==> config.mk <==
export PLATFORM = asap7
export DESIGN_NAME = corner_detector
export DESIGN_NICKNAME = d
export VERILOG_FILES = /design/src/rtl/corner_detector.sv
export SDC_FILE = /design/constraint.sdc
export NUM_CORES = 1
export LEC_CHECK = 0
export ABC_AREA = 1
export BUFFER_PORTS_ARGS = -buffer_cell BUFx2_ASAP7_75t_R
export CAP_MARGIN = 20
export CORE_MARGIN = 1.5
export CORE_UTILIZATION = 40
export CORNER = WC
export DETAILED_ROUTE_END_ITERATION = 12
export PLACE_DENSITY = 0.71
export SLEW_MARGIN = 5
export SYNTH_ARGS = -nofsm -noshare
export SYNTH_HDL_FRONTEND = slang
export SYNTH_SLANG_ARGS = --single-unit
==> constraint.sdc <==
# times in ps, capacitances in fF
create_clock -name clk -period 795 [get_ports clk]
set_clock_uncertainty 10 [all_clocks]
set_input_delay 119.25 -clock clk [delete_from_list [all_inputs] [get_ports clk]]
set_output_delay 119.25 -clock clk [all_outputs]
set_load 2 [all_outputs]
==> src/rtl/corner_detector.sv <==
// Raster-scans one thresholded luma frame from BRAM and reports the four extreme
// qualifying pixels: TL=min(x+y), BR=max(x+y), TR=max(x-y), BL=min(x-y).
module corner_detector #(
    parameter int H_PIXELS    = 640,
    parameter int V_PIXELS    = 480,
    parameter int X_BITS      = 10,
    parameter int Y_BITS      = 9,
    parameter int ADDR_BITS   = 19,
    parameter int MEM_LATENCY = 2
) (
    input  logic                 clk,
    input  logic                 reset_n,
    input  logic                 start,
    input  logic [7:0]           threshold,
    output logic [ADDR_BITS-1:0] mem_addr,
    input  logic [7:0]           mem_data,
    output logic                 busy,
    output logic                 done,
    output logic                 found,
    output logic [X_BITS-1:0]    tl_x,
    output logic [Y_BITS-1:0]    tl_y,
    output logic [X_BITS-1:0]    tr_x,
    output logic [Y_BITS-1:0]    tr_y,
    output logic [X_BITS-1:0]    bl_x,
    output logic [Y_BITS-1:0]    bl_y,
    output logic [X_BITS-1:0]    br_x,
    output logic [Y_BITS-1:0]    br_y
);

    localparam int SW = X_BITS + 1;
    localparam int DW = ((X_BITS > Y_BITS) ? X_BITS : Y_BITS) + 2;
    localparam int CW = $clog2(MEM_LATENCY + 1);
    localparam logic [ADDR_BITS-1:0] LAST_ADDR  = ADDR_BITS'(H_PIXELS * V_PIXELS - 1);
    localparam logic [X_BITS-1:0]    X_LAST     = X_BITS'(H_PIXELS - 1);
    localparam logic [Y_BITS-1:0]    Y_LAST     = Y_BITS'(V_PIXELS - 1);
    localparam logic [CW-1:0]        DRAIN_LAST = CW'(MEM_LATENCY - 1);

    typedef enum logic [1:0] {S_IDLE, S_SCAN, S_DRAIN, S_DONE} state_e;

    state_e                 state_q, state_d;
    logic [ADDR_BITS-1:0]   addr_q;
    logic [X_BITS-1:0]      x_q;
    logic [Y_BITS-1:0]      y_q;
    logic [CW-1:0]          drain_q;
    logic [7:0]             thr_q;

    logic                   vld_q [MEM_LATENCY];
    logic [X_BITS-1:0]      px_q  [MEM_LATENCY];
    logic [Y_BITS-1:0]      py_q  [MEM_LATENCY];

    logic                   wfound_q;
    logic [X_BITS-1:0]      w_tl_x_q, w_tr_x_q, w_bl_x_q, w_br_x_q;
    logic [Y_BITS-1:0]      w_tl_y_q, w_tr_y_q, w_bl_y_q, w_br_y_q;

    logic                   found_q;
    logic [X_BITS-1:0]      tl_x_q, tr_x_q, bl_x_q, br_x_q;
    logic [Y_BITS-1:0]      tl_y_q, tr_y_q, bl_y_q, br_y_q;

    logic                   hit;
    logic [X_BITS-1:0]      cx;
    logic [Y_BITS-1:0]      cy;
    logic [SW-1:0]          csum;
    logic signed [DW-1:0]   cdiff;

    function automatic logic [SW-1:0] f_sum(input logic [X_BITS-1:0] x, input logic [Y_BITS-1:0] y);
        return SW'(x) + SW'(y);
    endfunction

    function automatic logic signed [DW-1:0] f_diff(input logic [X_BITS-1:0] x, input logic [Y_BITS-1:0] y);
        return $signed(DW'(x)) - $signed(DW'(y));
    endfunction

    always_ff @(posedge clk) begin
        if (!reset_n) state_q <= S_IDLE;
        else          state_q <= state_d;
    end

    always_comb begin
        state_d = state_q;
        case (state_q)
            S_IDLE:  if (start) state_d = S_SCAN;
            S_SCAN:  if (addr_q == LAST_ADDR) state_d = S_DRAIN;
            S_DRAIN: if (drain_q == DRAIN_LAST) state_d = S_DONE;
            S_DONE:  state_d = S_IDLE;
            default: state_d = S_IDLE;
        endcase
    end

    always_comb begin
        busy = (state_q != S_IDLE);
        done = (state_q == S_DONE);
    end

    // Address and (x,y) advance together so no multiplier is needed.
    always_ff @(posedge clk) begin
        if (!reset_n) begin
            addr_q  <= '0;
            x_q     <= '0;
            y_q     <= '0;
            drain_q <= '0;
            thr_q   <= '0;
        end else begin
            drain_q <= (state_q == S_DRAIN) ? drain_q + CW'(1) : '0;
            if (state_q == S_IDLE && start) begin
                addr_q <= '0;
                x_q    <= '0;
                y_q    <= '0;
                thr_q  <= threshold;
            end else if (state_q == S_SCAN && addr_q != LAST_ADDR) begin
                addr_q <= addr_q + ADDR_BITS'(1);
                if (x_q == X_LAST) begin
                    x_q <= '0;
                    y_q <= (y_q == Y_LAST) ? '0 : y_q + Y_BITS'(1);
                end else begin
                    x_q <= x_q + X_BITS'(1);
                end
            end
        end
    end

    always_ff @(posedge clk) begin
        if (!reset_n) begin
            for (int unsigned i = 0; i < MEM_LATENCY; i++) begin
                vld_q[i] <= 1'b0;
                px_q[i]  <= '0;
                py_q[i]  <= '0;
            end
        end else begin
            vld_q[0] <= (state_q == S_SCAN);
            px_q[0]  <= x_q;
            py_q[0]  <= y_q;
            for (int unsigned i = 1; i < MEM_LATENCY; i++) begin
                vld_q[i] <= vld_q[i-1];
                px_q[i]  <= px_q[i-1];
                py_q[i]  <= py_q[i-1];
            end
        end
    end

    always_comb begin
        cx    = px_q[MEM_LATENCY-1];
        cy    = py_q[MEM_LATENCY-1];
        hit   = vld_q[MEM_LATENCY-1] && (mem_data >= thr_q);
        csum  = f_sum(cx, cy);
        cdiff = f_diff(cx, cy);
    end

    // Strict comparisons keep the earliest pixel in raster order on ties.
    always_ff @(posedge clk) begin
        if (!reset_n || (state_q == S_IDLE && start)) begin
            wfound_q <= 1'b0;
            w_tl_x_q <= '0; w_tl_y_q <= '0;
            w_tr_x_q <= '0; w_tr_y_q <= '0;
            w_bl_x_q <= '0; w_bl_y_q <= '0;
            w_br_x_q <= '0; w_br_y_q <= '0;
        end else if (hit) begin
            if (!wfound_q) begin
                wfound_q <= 1'b1;
                w_tl_x_q <= cx; w_tl_y_q <= cy;
                w_tr_x_q <= cx; w_tr_y_q <= cy;
                w_bl_x_q <= cx; w_bl_y_q <= cy;
                w_br_x_q <= cx; w_br_y_q <= cy;
            end else begin
                if (csum < f_sum(w_tl_x_q, w_tl_y_q)) begin
                    w_tl_x_q <= cx; w_tl_y_q <= cy;
                end
                if (csum > f_sum(w_br_x_q, w_br_y_q)) begin
                    w_br_x_q <= cx; w_br_y_q <= cy;
                end
                if (cdiff > f_diff(w_tr_x_q, w_tr_y_q)) begin
                    w_tr_x_q <= cx; w_tr_y_q <= cy;
                end
                if (cdiff < f_diff(w_bl_x_q, w_bl_y_q)) begin
                    w_bl_x_q <= cx; w_bl_y_q <= cy;
                end
            end
        end
    end

    always_ff @(posedge clk) begin
        if (!reset_n || (state_q == S_DONE && !wfound_q)) begin
            found_q <= 1'b0;
            tl_x_q  <= '0;     tl_y_q <= '0;
            tr_x_q  <= X_LAST; tr_y_q <= '0;
            bl_x_q  <= '0;     bl_y_q <= Y_LAST;
            br_x_q  <= X_LAST; br_y_q <= Y_LAST;
        end else if (state_q == S_DONE) begin
            found_q <= 1'b1;
            tl_x_q  <= w_tl_x_q; tl_y_q <= w_tl_y_q;
            tr_x_q  <= w_tr_x_q; tr_y_q <= w_tr_y_q;
            bl_x_q  <= w_bl_x_q; bl_y_q <= w_bl_y_q;
            br_x_q  <= w_br_x_q; br_y_q <= w_br_y_q;
        end
    end

    assign mem_addr = addr_q;
    assign found    = found_q;
    assign tl_x = tl_x_q;  assign tl_y = tl_y_q;
    assign tr_x = tr_x_q;  assign tr_y = tr_y_q;
    assign bl_x = bl_x_q;  assign bl_y = bl_y_q;
    assign br_x = br_x_q;  assign br_y = br_y_q;

endmodule
==> flow_summary.json, run 1 <==
{
  "outcome": "completed",
  "crit_path_start": "w_br_y_q[0]$_SDFFE_PP0P_",
  "power_mw": 0.5739,
  "maxCapViolCount": 0,
  "grt-ovfl-total": 0,
  "route.detailed.drc": 0,
  "cp_slowest_stage_delay_ps": 89,
  "via_per_inst": 6.725,
  "final_cell_mix": "297 x INVx1, 244 x DFFHQNx1, 222 x NOR2x1, 159 x NAND2x1, 153 x BUFx2",
  "drt.antenna.violating_nets": 0,
  "cts-root-buf": "BUFx8",
  "critPathArrivalTime_ps": 871,
  "path_class": "reg -> reg",
  "synth_area_per_cell_um2": 0.1204,
  "clkTransAtPathRegs_ps": 22,
  "design_area_um2": 237.3,
  "crit_path_start_kind": "flop",
  "hold_class": "in -> reg",
  "place_ws_ps": -5.414,
  "syn_area_um2": 218.6,
  "rsz0062_at_grt": "yes",
  "cts_buffer_depth": 3,
  "synthCells": 1816,
  "ios": 117,
  "rr_startpoint": "w_br_y_q[0]$_SDFFE_PP0P_",
  "crit_path_max_fanout": 5,
  "core_area_um2": 541.7,
  "hold_viol_final": 0,
  "leakage_nw": 3457,
  "finalWorstSetupSlack_ps": 6.510,
  "slew_violations": 0,
  "wire_per_inst_um": 2.057,
  "rows": 86,
  "clk_latency_ps": 122,
  "powerDensity_nw_per_um2": 2419,
  "groute.usage.overall_pct": 7.325,
  "critPathTopFamily": "buffers and inverters",
  "crit_path_cell_trace": "INVx2 > NAND2x2 > FAx1 > INVx1 > OA21x2 > OAI21x1 > INVx1 > FAx1 > BUFx3 > XOR2x2 > INVx2 > AOI21x1 > NOR2x1 > INVx2 > NAND3x1 > OR2x2 > NOR2x2 > INVx2 > AOI21x1 > BUFx10 > OAI21x1 > AOI21x1",
  "tightestPinTransition_ps": 286.7,
  "n_antenna_cell": 0,
  "grt_first_pass_wirelength_mm": 6.761,
  "seq_area_frac_synth_pct": 32.54,
  "drive_gt1_share_pct": 29.24,
  "initial_utilization_pct": 40.36,
  "worst-path-buf-inv": 8,
  "ir_drop_v": 0.001806,
  "vias": 14177,
  "drt-total-wl_mm": 4.336,
  "final_common_cell": "INVx1",
  "die_h_um": 26.38,
  "cts_made_buffers": 16,
  "place.gp.congestion": 0.5965,
  "placed_cell_area_um2": 228.4,
  "area_delta_synth_final_pct": 8.522,
  "slew_headroom_pct": 10.41,
  "min_from": "reset_n",
  "nets": 1957,
  "finalSetupTns_ps": 0,
  "regToRegSetupSlack_ps": 7,
  "synth_fp_nets": 1847,
  "synth_seq_cells": 244,
  "die_x_um": 26.38,
  "cts_max_level": 1,
  "grt_max_degree": 49,
  "drtIter0Drc": 266,
  "yosys_warnings": 1,
  "hold_depth": 2,
  "finalCritPeriodShare_pct": 99.18,
  "die_area_um2": 695.9,
  "ys_types": 40,
  "crit_slowest_cell": "DFFHQNx1",
  "cp.required_ps": 878,
  "clock_sinks": 244,
  "dr.pass1.iters": 4,
  "setup_viol": 0,
  "endpoint_kind": "flop",
  "fin_util_pct": 43.80,
  "portBuffers": 116,
  "min_period_ps": 788.5,
  "r2r_cells": 22,
  "tritoncts": "built",
  "dpl.hpwl_mm": 3.352,
  "cpMostUsedCell": "INVx2",
  "min_to": "state_q[0]$_SDFFE_PN0P_",
  "r2r-end": "w_br_y_q[7]$_SDFFE_PP0P_",
  "first_global_vias": 13439,
  "fmax_mhz": 1268
}
==> layer usage <==
layer  wire length (um)  GRT usage (%)  vias to the layer above
M2                 1569          15.03                     7684
M3                 2347          16.98                      530
M4                  269          1.389                      137
M7                    0              0                        -
M1                    -              -                     5824
M6                    0              0                        0
M5                  148          1.648                        2
==> worst max-delay path by stage <==
stage	end	slack, ps	cells after the start
final	w_br_y_q[7]$_SDFFE_PP0P_	7	22
after global routing	w_br_y_q[7]$_SDFFE_PP0P_	-15	22
after CTS	w_tl_x_q[7]$_SDFFE_PP0P_	0.6	18
after detailed placement	w_tl_x_q[0]$_SDFFE_PP0P_	-5	17
after global placement	w_tl_x_q[0]$_SDFFE_PP0P_	10	17
after floorplan	w_br_x_q[5]$_SDFFE_PP0P_	5	22
==> stage by stage <==
step	std cells	hold slack, ps
after floorplan	1816	61.70
after global placement	2062	61.67
after detailed placement	2062	62.01
after CTS	2092	31.22
after global routing	2108	31.41
final	2108	37.76
==> cell usage after synthesis, drive strengths merged <==
library cell | n | area (um2)
OR4 | 1 | 0.1021
OA21 | 60 | 6.124
OA221 | 1 | 0.2333
OAI21 | 120 | 14.00
INV | 314 | 13.87
NAND2 | 169 | 15.31
OR2 | 6 | 0.5249
OAI22 | 2 | 0.2916
MAJ | 19 | 2.493
FA | 12 | 2.449
NOR2 | 226 | 20.00
AOI22 | 5 | 0.7290
OR3 | 20 | 1.750
XOR2 | 79 | 12.67
DFFHQN | 244 | 71.15
AO21 | 93 | 8.136
AO32 | 1 | 0.1166
AO22 | 4 | 0.5249
OA211 | 10 | 1.166
AND5 | 3 | 0.3499
AND3 | 29 | 2.537
NAND3 | 47 | 7.538
NOR3 | 4 | 0.6415
OA22 | 3 | 0.4374
AND2 | 126 | 11.02
XNOR2 | 24 | 3.864
BUF | 87 | 8.121
AOI21 | 98 | 11.43
AOI211 | 2 | 0.3499
AND4 | 7 | 0.7144
==> registers in the layout (all words and copies together), names as in the netlist, 8 cells and up <==
signal	count
bl_y	9
tr_x	10
mem_addr	19
w_tl_y_q	9
tr_y	9
w_bl_y_q	9
tl_y	9
x_q	10
w_br_x_q	10
py_q	18
bl_x	10
w_tr_y_q	9
w_bl_x_q	10
w_tr_x_q	10
w_br_y_q	9
br_x	10
w_tl_x_q	10
thr_q	8
px_q	20
br_y	9
y_q	9
tl_x	10
==> area by class of cell <==
class | count | area (um2)
Tap cell | 172 | 5.016
Clock inverter | 4 | 0.6124
Sequential cell | 244 | 71.15
Timing Repair Buffer | 179 | 14.64
Multi-Input combinational cell | 1171 | 125.7
Inverter | 314 | 14.03
Clock buffer | 24 | 6.138
Fill cell | 2614 | 304.4
==> report_power, final <==
| group | total (mW) | switching [mW] | internal [mW] | leakage [nW] |
|---|---|---|---|---|
| combinational | 0.0492 | 0.0277 | 0.0188 | 2680 |
| sequential | 0.293 | 0.00215 | 0.290 | 642 |
| clock | 0.232 | 0.104 | 0.128 | 137 |
==> worst reg2reg max path, stage by stage, from the launching register on <==
cell      delay [ps]
DFFHQNx1          89
INVx2             25
NAND2x2           17
FAx1              45
INVx1             29
OA21x2            41
OAI21x1           23
INVx1             23
FAx1              44
BUFx3             45
XOR2x2            43
INVx2             15
AOI21x1           20
NOR2x1            31
INVx2             22
NAND3x1           21
OR2x2             44
NOR2x2            21
INVx2             13
AOI21x1           43
BUFx10            56
OAI21x1           18
AOI21x1           25
==> kinds of logic after synthesis <==
kind of cell | count (synthesis) | share of synthesized area, %
AND/OR/NAND/NOR | 638 | 27.67
flip-flops | 244 | 32.54
AO/OA/AOI/OAI | 399 | 19.91
adder cells (fa/ha/maj) | 31 | 2.261
XOR/XNOR | 103 | 7.562
buffers and inverters | 401 | 10.06
==> timing repair <==
action                                  CTS  global route
hold buffers                              0             0
pin swaps                                 1            16
endpoints found under the setup margin   23            36
setup buffers                             2            11
gates cloned                              0             5
gates resized for setup                   0            19
No activity file was read; power rests on OpenSTA's default activity.
==> run 2: changes to the inputs <==
- CELL_PAD_IN_SITES_DETAIL_PLACEMENT: not set -> 0
- CELL_PAD_IN_SITES_GLOBAL_PLACEMENT: not set -> 1
- PLACE_DENSITY: 0.71 -> 0.83
==> flow_summary.json, run 2 (synthesis results as in run 1) <==
{
  "die_x_um": 26.38,
  "wl_m4_um": 242,
  "cpMostUsedCell": "INVx2",
  "first_global_vias": 13441,
  "ir_drop_v": 0.001443,
  "fin_cells": 2098,
  "endpoint_kind": "flop",
  "die_h_um": 26.38,
  "slew_headroom_pct": 22.40,
  "critPathTopFamily": "buffers and inverters",
  "drive_gt1_share_pct": 29.18,
  "n_antenna_cell": 0,
  "vias": 14061,
  "path_class": "reg -> reg",
  "fmax_mhz": 1269,
  "groute.usage.overall_pct": 7.357,
  "worst-path-buf-inv": 7,
  "final_cell_mix": "297 x INVx1, 244 x DFFHQNx1, 222 x NOR2x1, 159 x NAND2x1, 154 x BUFx2",
  "slew_violations": 0,
  "dpl.hpwl_mm": 3.347,
  "pwr-share-comb_pct": 8.6,
  "hold_viol_final": 0,
  "crit_path_start_kind": "flop",
  "drt.antenna.violating_nets": 0,
  "busiest_layer": "M3",
  "power.internal_mw": 0.4251,
  "clkTransAtPathRegs_ps": 23,
  "pwr-share-clk_pct": 39.0,
  "critPathArrivalTime_ps": 871,
  "grt-ovfl-total": 0,
  "grt_max_degree": 61,
  "route.detailed.drc": 0,
  "swShare_pct": 23.39,
  "grt_first_pass_wirelength_mm": 6.769,
  "hold_class": "in -> reg",
  "use_m4_pct": 1.444,
  "drt-m2-wl_mm": 1.600,
  "tritoncts": "built",
  "die_area_um2": 695.9,
  "route.m3.wl_mm": 2.350,
  "portBuffers": 116,
  "grt.m2_usage_pct": 15.33,
  "leakage_nw": 3402,
  "fillCellCount": 2662,
  "nets": 1947,
  "rows": 86,
  "cp_slowest_stage_delay_ps": 89,
  "setup_viol": 0,
  "drtIter0Drc": 208,
  "fin_util_pct": 43.62,
  "crit_path_cell_trace": "INVx2 > NAND2x2 > FAx1 > INVx1 > OA21x2 > OAI21x1 > INVx1 > FAx1 > BUFx3 > XOR2x2 > INVx2 > AOI21x1 > NOR2x1 > INVx2 > NAND3x1 > OR2x2 > NOR2x2 > OAI21x1 > BUFx6f > NAND3x1 > AOI21x1",
  "min_period_ps": 788.2,
  "ios": 117,
  "wire_per_inst_um": 2.058,
  "cts-root-buf": "BUFx8",
  "finalCritPeriodShare_pct": 99.14,
  "rsz0062_at_grt": "yes",
  "cts_made_buffers": 16,
  "crit_slowest_cell": "DFFHQNx1",
  "maxCapViolCount": 0,
  "outcome": "completed",
  "largest_register": "px_q",
  "drt-total-wl_mm": 4.317,
  "core_area_um2": 541.7,
  "crit_path_max_fanout": 7,
  "via_per_inst": 6.702,
  "tightestPinTransition_ps": 248.3,
  "design_area_um2": 236.3,
  "largest_reg_flops": 20,
  "switching_power_mw": 0.1308,
  "cts_max_level": 1,
  "grt_util_m3_pct": 16.98,
  "cp.required_ps": 878,
  "initial_utilization_pct": 40.36,
  "cts_buffer_depth": 3,
  "place.gp.congestion": 0.6000,
  "powerDensity_nw_per_um2": 2367,
  "clock_sinks": 244,
  "placed_cell_area_um2": 227.7,
  "clk_latency_ps": 123,
  "final_common_cell": "INVx1",
  "area_delta_synth_final_pct": 8.068,
  "place_inst": 2057,
  "p_seq_share_pct": 52.4,
  "dr.pass1.iters": 4
}
==> run 2: area by class of cell <==
type | instances | area (um2) | area share (%)
Multi-Input combinational cell | 1171 | 126.5 | 53.53
Clock inverter | 4 | 0.5395 | 0.2283
Tap cell | 172 | 5.016 | 2.123
Timing Repair Buffer | 169 | 13.37 | 5.658
Clock buffer | 24 | 5.701 | 2.413
Sequential cell | 244 | 71.15 | 30.11
Inverter | 314 | 14.03 | 5.936
==> run 2: repair_timing <==
| item | 4_1_cts | 5_1_grt |
|---|---|---|
| setup buffers | 3 | 8 |
| resized for setup | 2 | 24 |
| hold buffers | 0 | 0 |
| cloned | 0 | 2 |
| pin swaps | 1 | 18 |
| setup endpoints to repair | 36 | 38 |
==> run 2: worst paths after layout <==
check                      startpoint                       end  slack (ps)  depth (start not counted)
max          w_br_y_q[0]$_SDFFE_PP0P_  w_br_x_q[6]$_SDFFE_PP0P_           7                         21
min                           reset_n   state_q[0]$_SDFFE_PN0P_          36                          2
max reg2reg  w_br_y_q[0]$_SDFFE_PP0P_  w_br_x_q[6]$_SDFFE_PP0P_           7                         21
min reg2reg     py_q[0][5]$_SDFF_PN0_    py_q[0][14]$_SDFF_PN0_          52                          1
==> run 2: power by group through the flow <==
stage / sequential [mW] / combinational (mW) / clock, mW
3_5_place_dp: 0.303 / 0.0475 / 0
4_1_cts: 0.293 / 0.0478 / 0.222
6_report: 0.293 / 0.0481 / 0.218
5_1_grt: 0.293 / 0.0506 / 0.230
2_1_floorplan: 0.302 / 0.0444 / 0
3_3_place_gp: 0.303 / 0.0472 / 0
==> run 2: through the flow <==
stage | setup slack, ps | total power [mW] | TNS (ps) | hold slack (ps)
after detailed placement | -10.32 | 0.3501 | -302.1 | 62.06
after CTS | -5.261 | 0.5627 | -32.85 | 27.84
after global routing | -22.75 | 0.5739 | -453.6 | 27.85
after floorplan | 4.887 | 0.3465 | 0 | 61.70
final | 6.848 | 0.5593 | 0 | 35.94
after global placement | 1.066 | 0.3497 | 0 | 61.71
==> run 2: metal layers <==
layer | vias up | share of wire (%)
M6 | 0 | 0
M7 | - | 0
M3 | 480 | 54
M5 | 0 | 2.9
M2 | 7655 | 37
M4 | 126 | 5.6
M1 | 5800 | -
==> run 3: changes to the inputs <==
- clock period: 795 -> 725 ps (I/O delays scaled with it)
==> flow_summary.json, run 3 (synthesis results as in run 1) <==
{
  "cts-root-buf": "BUFx8",
  "crit_cells": 21,
  "finalWorstSetupSlack_ps": -48.85,
  "violations": "negative setup slack",
  "largest_reg_flops": 20,
  "critPathTopFamily": "simple AND/OR/NAND/NOR gates",
  "cts_max_level": 1,
  "crit_path_cell_trace": "INVx2 > NAND2x1 > FAx1 > INVx1 > OA21x2 > OAI21x1 > INVx1 > FAx1 > INVx1 > OA21x2 > XOR2x2 > INVx2 > NAND3x1 > NAND2x1 > NOR2x2 > NAND2x2 > NOR2x2 > OAI21x1 > BUFx6f > NAND3x1 > AOI21x1",
  "crit_slowest_cell": "DFFHQNx1",
  "vias": 14214,
  "n_antenna_cell": 0,
  "path_class": "reg -> reg",
  "via_per_inst": 6.645,
  "grt_util_m3_pct": 17.07,
  "clk_latency_ps": 122,
  "maxCapViolCount": 0,
  "hold_depth": 2,
  "hold_buffers": 0,
  "drt-total-wl_mm": 4.348,
  "die_h_um": 26.38,
  "crit_path_max_fanout": 6,
  "cts_made_buffers": 16,
  "drt.antenna.violating_nets": 0,
  "drive_gt1_share_pct": 30.20,
  "dpl.hpwl_mm": 3.376,
  "fin_util_pct": 44.39,
  "die_x_um": 26.38,
  "tightestPinTransition_ps": 236.6,
  "final_cell_mix": "299 x INVx1, 244 x DFFHQNx1, 222 x NOR2x1, 187 x BUFx2, 160 x NAND2x1",
  "cts_buffer_depth": 3,
  "multi_input_area_um2": 126.5,
  "ir_drop_v": 0.001389,
  "fmax_mhz": 1292,
  "regArea_um2": 71.15,
  "drtIter0Drc": 173,
  "fin_cells": 2139,
  "clock_sinks": 244,
  "nets": 1991,
  "fillCellCount": 2676,
  "busiest_layer": "M3",
  "portBuffers": 116,
  "first_global_vias": 13812,
  "endpoint_kind": "flop",
  "use_m4_pct": 1.373,
  "core_area_um2": 541.7,
  "initial_utilization_pct": 40.36,
  "power_mw": 0.6212,
  "outcome": "complete, but fails checks",
  "cpMostUsedCell": "INVx1",
  "setup_viol": 38,
  "rsz0062_at_grt": "yes",
  "route.detailed.drc": 0,
  "critPathArrivalTime_ps": 859,
  "groute.usage.overall_pct": 7.499,
  "grt_max_degree": 61,
  "leakage_nw": 3573,
  "dr.pass1.iters": 6,
  "place_inst": 2102,
  "area_delta_synth_final_pct": 9.976,
  "ios": 117,
  "place.gp.congestion": 0.5939,
  "cp_slowest_stage_delay_ps": 89,
  "slew_violations": 0,
  "min_period_ps": 773.8,
  "crit_path_start_kind": "flop",
  "hold_viol_final": 0,
  "r2r_cells": 21,
  "wire_per_inst_um": 2.033,
  "grt.m2_usage_pct": 15.76,
  "grt_first_pass_wirelength_mm": 6.917,
  "clkTransAtPathRegs_ps": 23,
  "grt-ovfl-total": 0,
  "finalCritPeriodShare_pct": 106.7,
  "finalSetupTns_ps": -1555,
  "final_common_cell": "INVx1",
  "worst-path-buf-inv": 6,
  "rows": 86,
  "die_area_um2": 695.9,
  "powerDensity_nw_per_um2": 2583,
  "holdWs_ps": 27.02,
  "largest_register": "px_q",
  "cp.required_ps": 810,
  "tritoncts": "built",
  "hold_class": "in -> reg",
  "slew_headroom_pct": 26.07
}
-- run 3: cell types whose count changed in the layout (fill, tap and decap cells not counted), sizes merged --
cell,previous run,this run
BUF,193,236
CKINVDC,1,0
INV,317,316
-- run 3: power by group --
part	switching, mW	total, mW	internal, mW	leakage [nW]
Combinational	0.0308	0.0550	0.0214	2800
Clock	0.109	0.245	0.135	130
Sequential	0.00229	0.321	0.318	642
Total	0.142	0.621	0.475	3570
-- run 3: worst paths after layout --
check | startpoint | to | slack, ps
worst max-delay path | w_br_y_q[0]$_SDFFE_PP0P_ | w_br_x_q[7]$_SDFFE_PP0P_ | -49
worst min register to register | px_q[0][2]$_SDFF_PN0_ | px_q[0][12]$_SDFF_PN0_ | 55
worst max register to register | w_br_y_q[0]$_SDFFE_PP0P_ | w_br_x_q[7]$_SDFFE_PP0P_ | -49
worst min-delay path | reset_n | state_q[0]$_SDFFE_PN0P_ | 27
-- run 3: final cells by class --
cell class,count,share of cell area [%]
Sequential cell,244,29.59
Inverter,314,5.821
Multi-Input combinational cell,1171,52.61
Timing Repair Buffer,213,7.337
Clock buffer,23,2.492
Clock inverter,2,0.06064
Tap cell,172,2.086
-- run 3: through the flow --
| step | worst slack [ps] | cell area (um2) |
|---|---|---|
| final | -48.85 | 240.5 |
| after global routing | -84.68 | 240.5 |
| after CTS | -45.26 | 239.1 |
| after detailed placement | -37.96 | 231.3 |
| after global placement | -30.17 | 231.3 |
| after floorplan | -61.22 | 218.7 |
-- run 3: metal layers --
metal / wire length (um) / up-vias
M7: 0 / -
M3: 2331 / 479
M6: 0 / 0
M2: 1606 / 7712
M5: 143 / 0
M4: 267 / 135
M1: - / 5888
-- run 3: repair_timing --
action | CTS | global route
pin swaps | 4 | 3
resized for setup | 19 | 17
cloned | 3 | 2
setup buffers | 6 | 2
setup endpoints to repair | 41 | 38
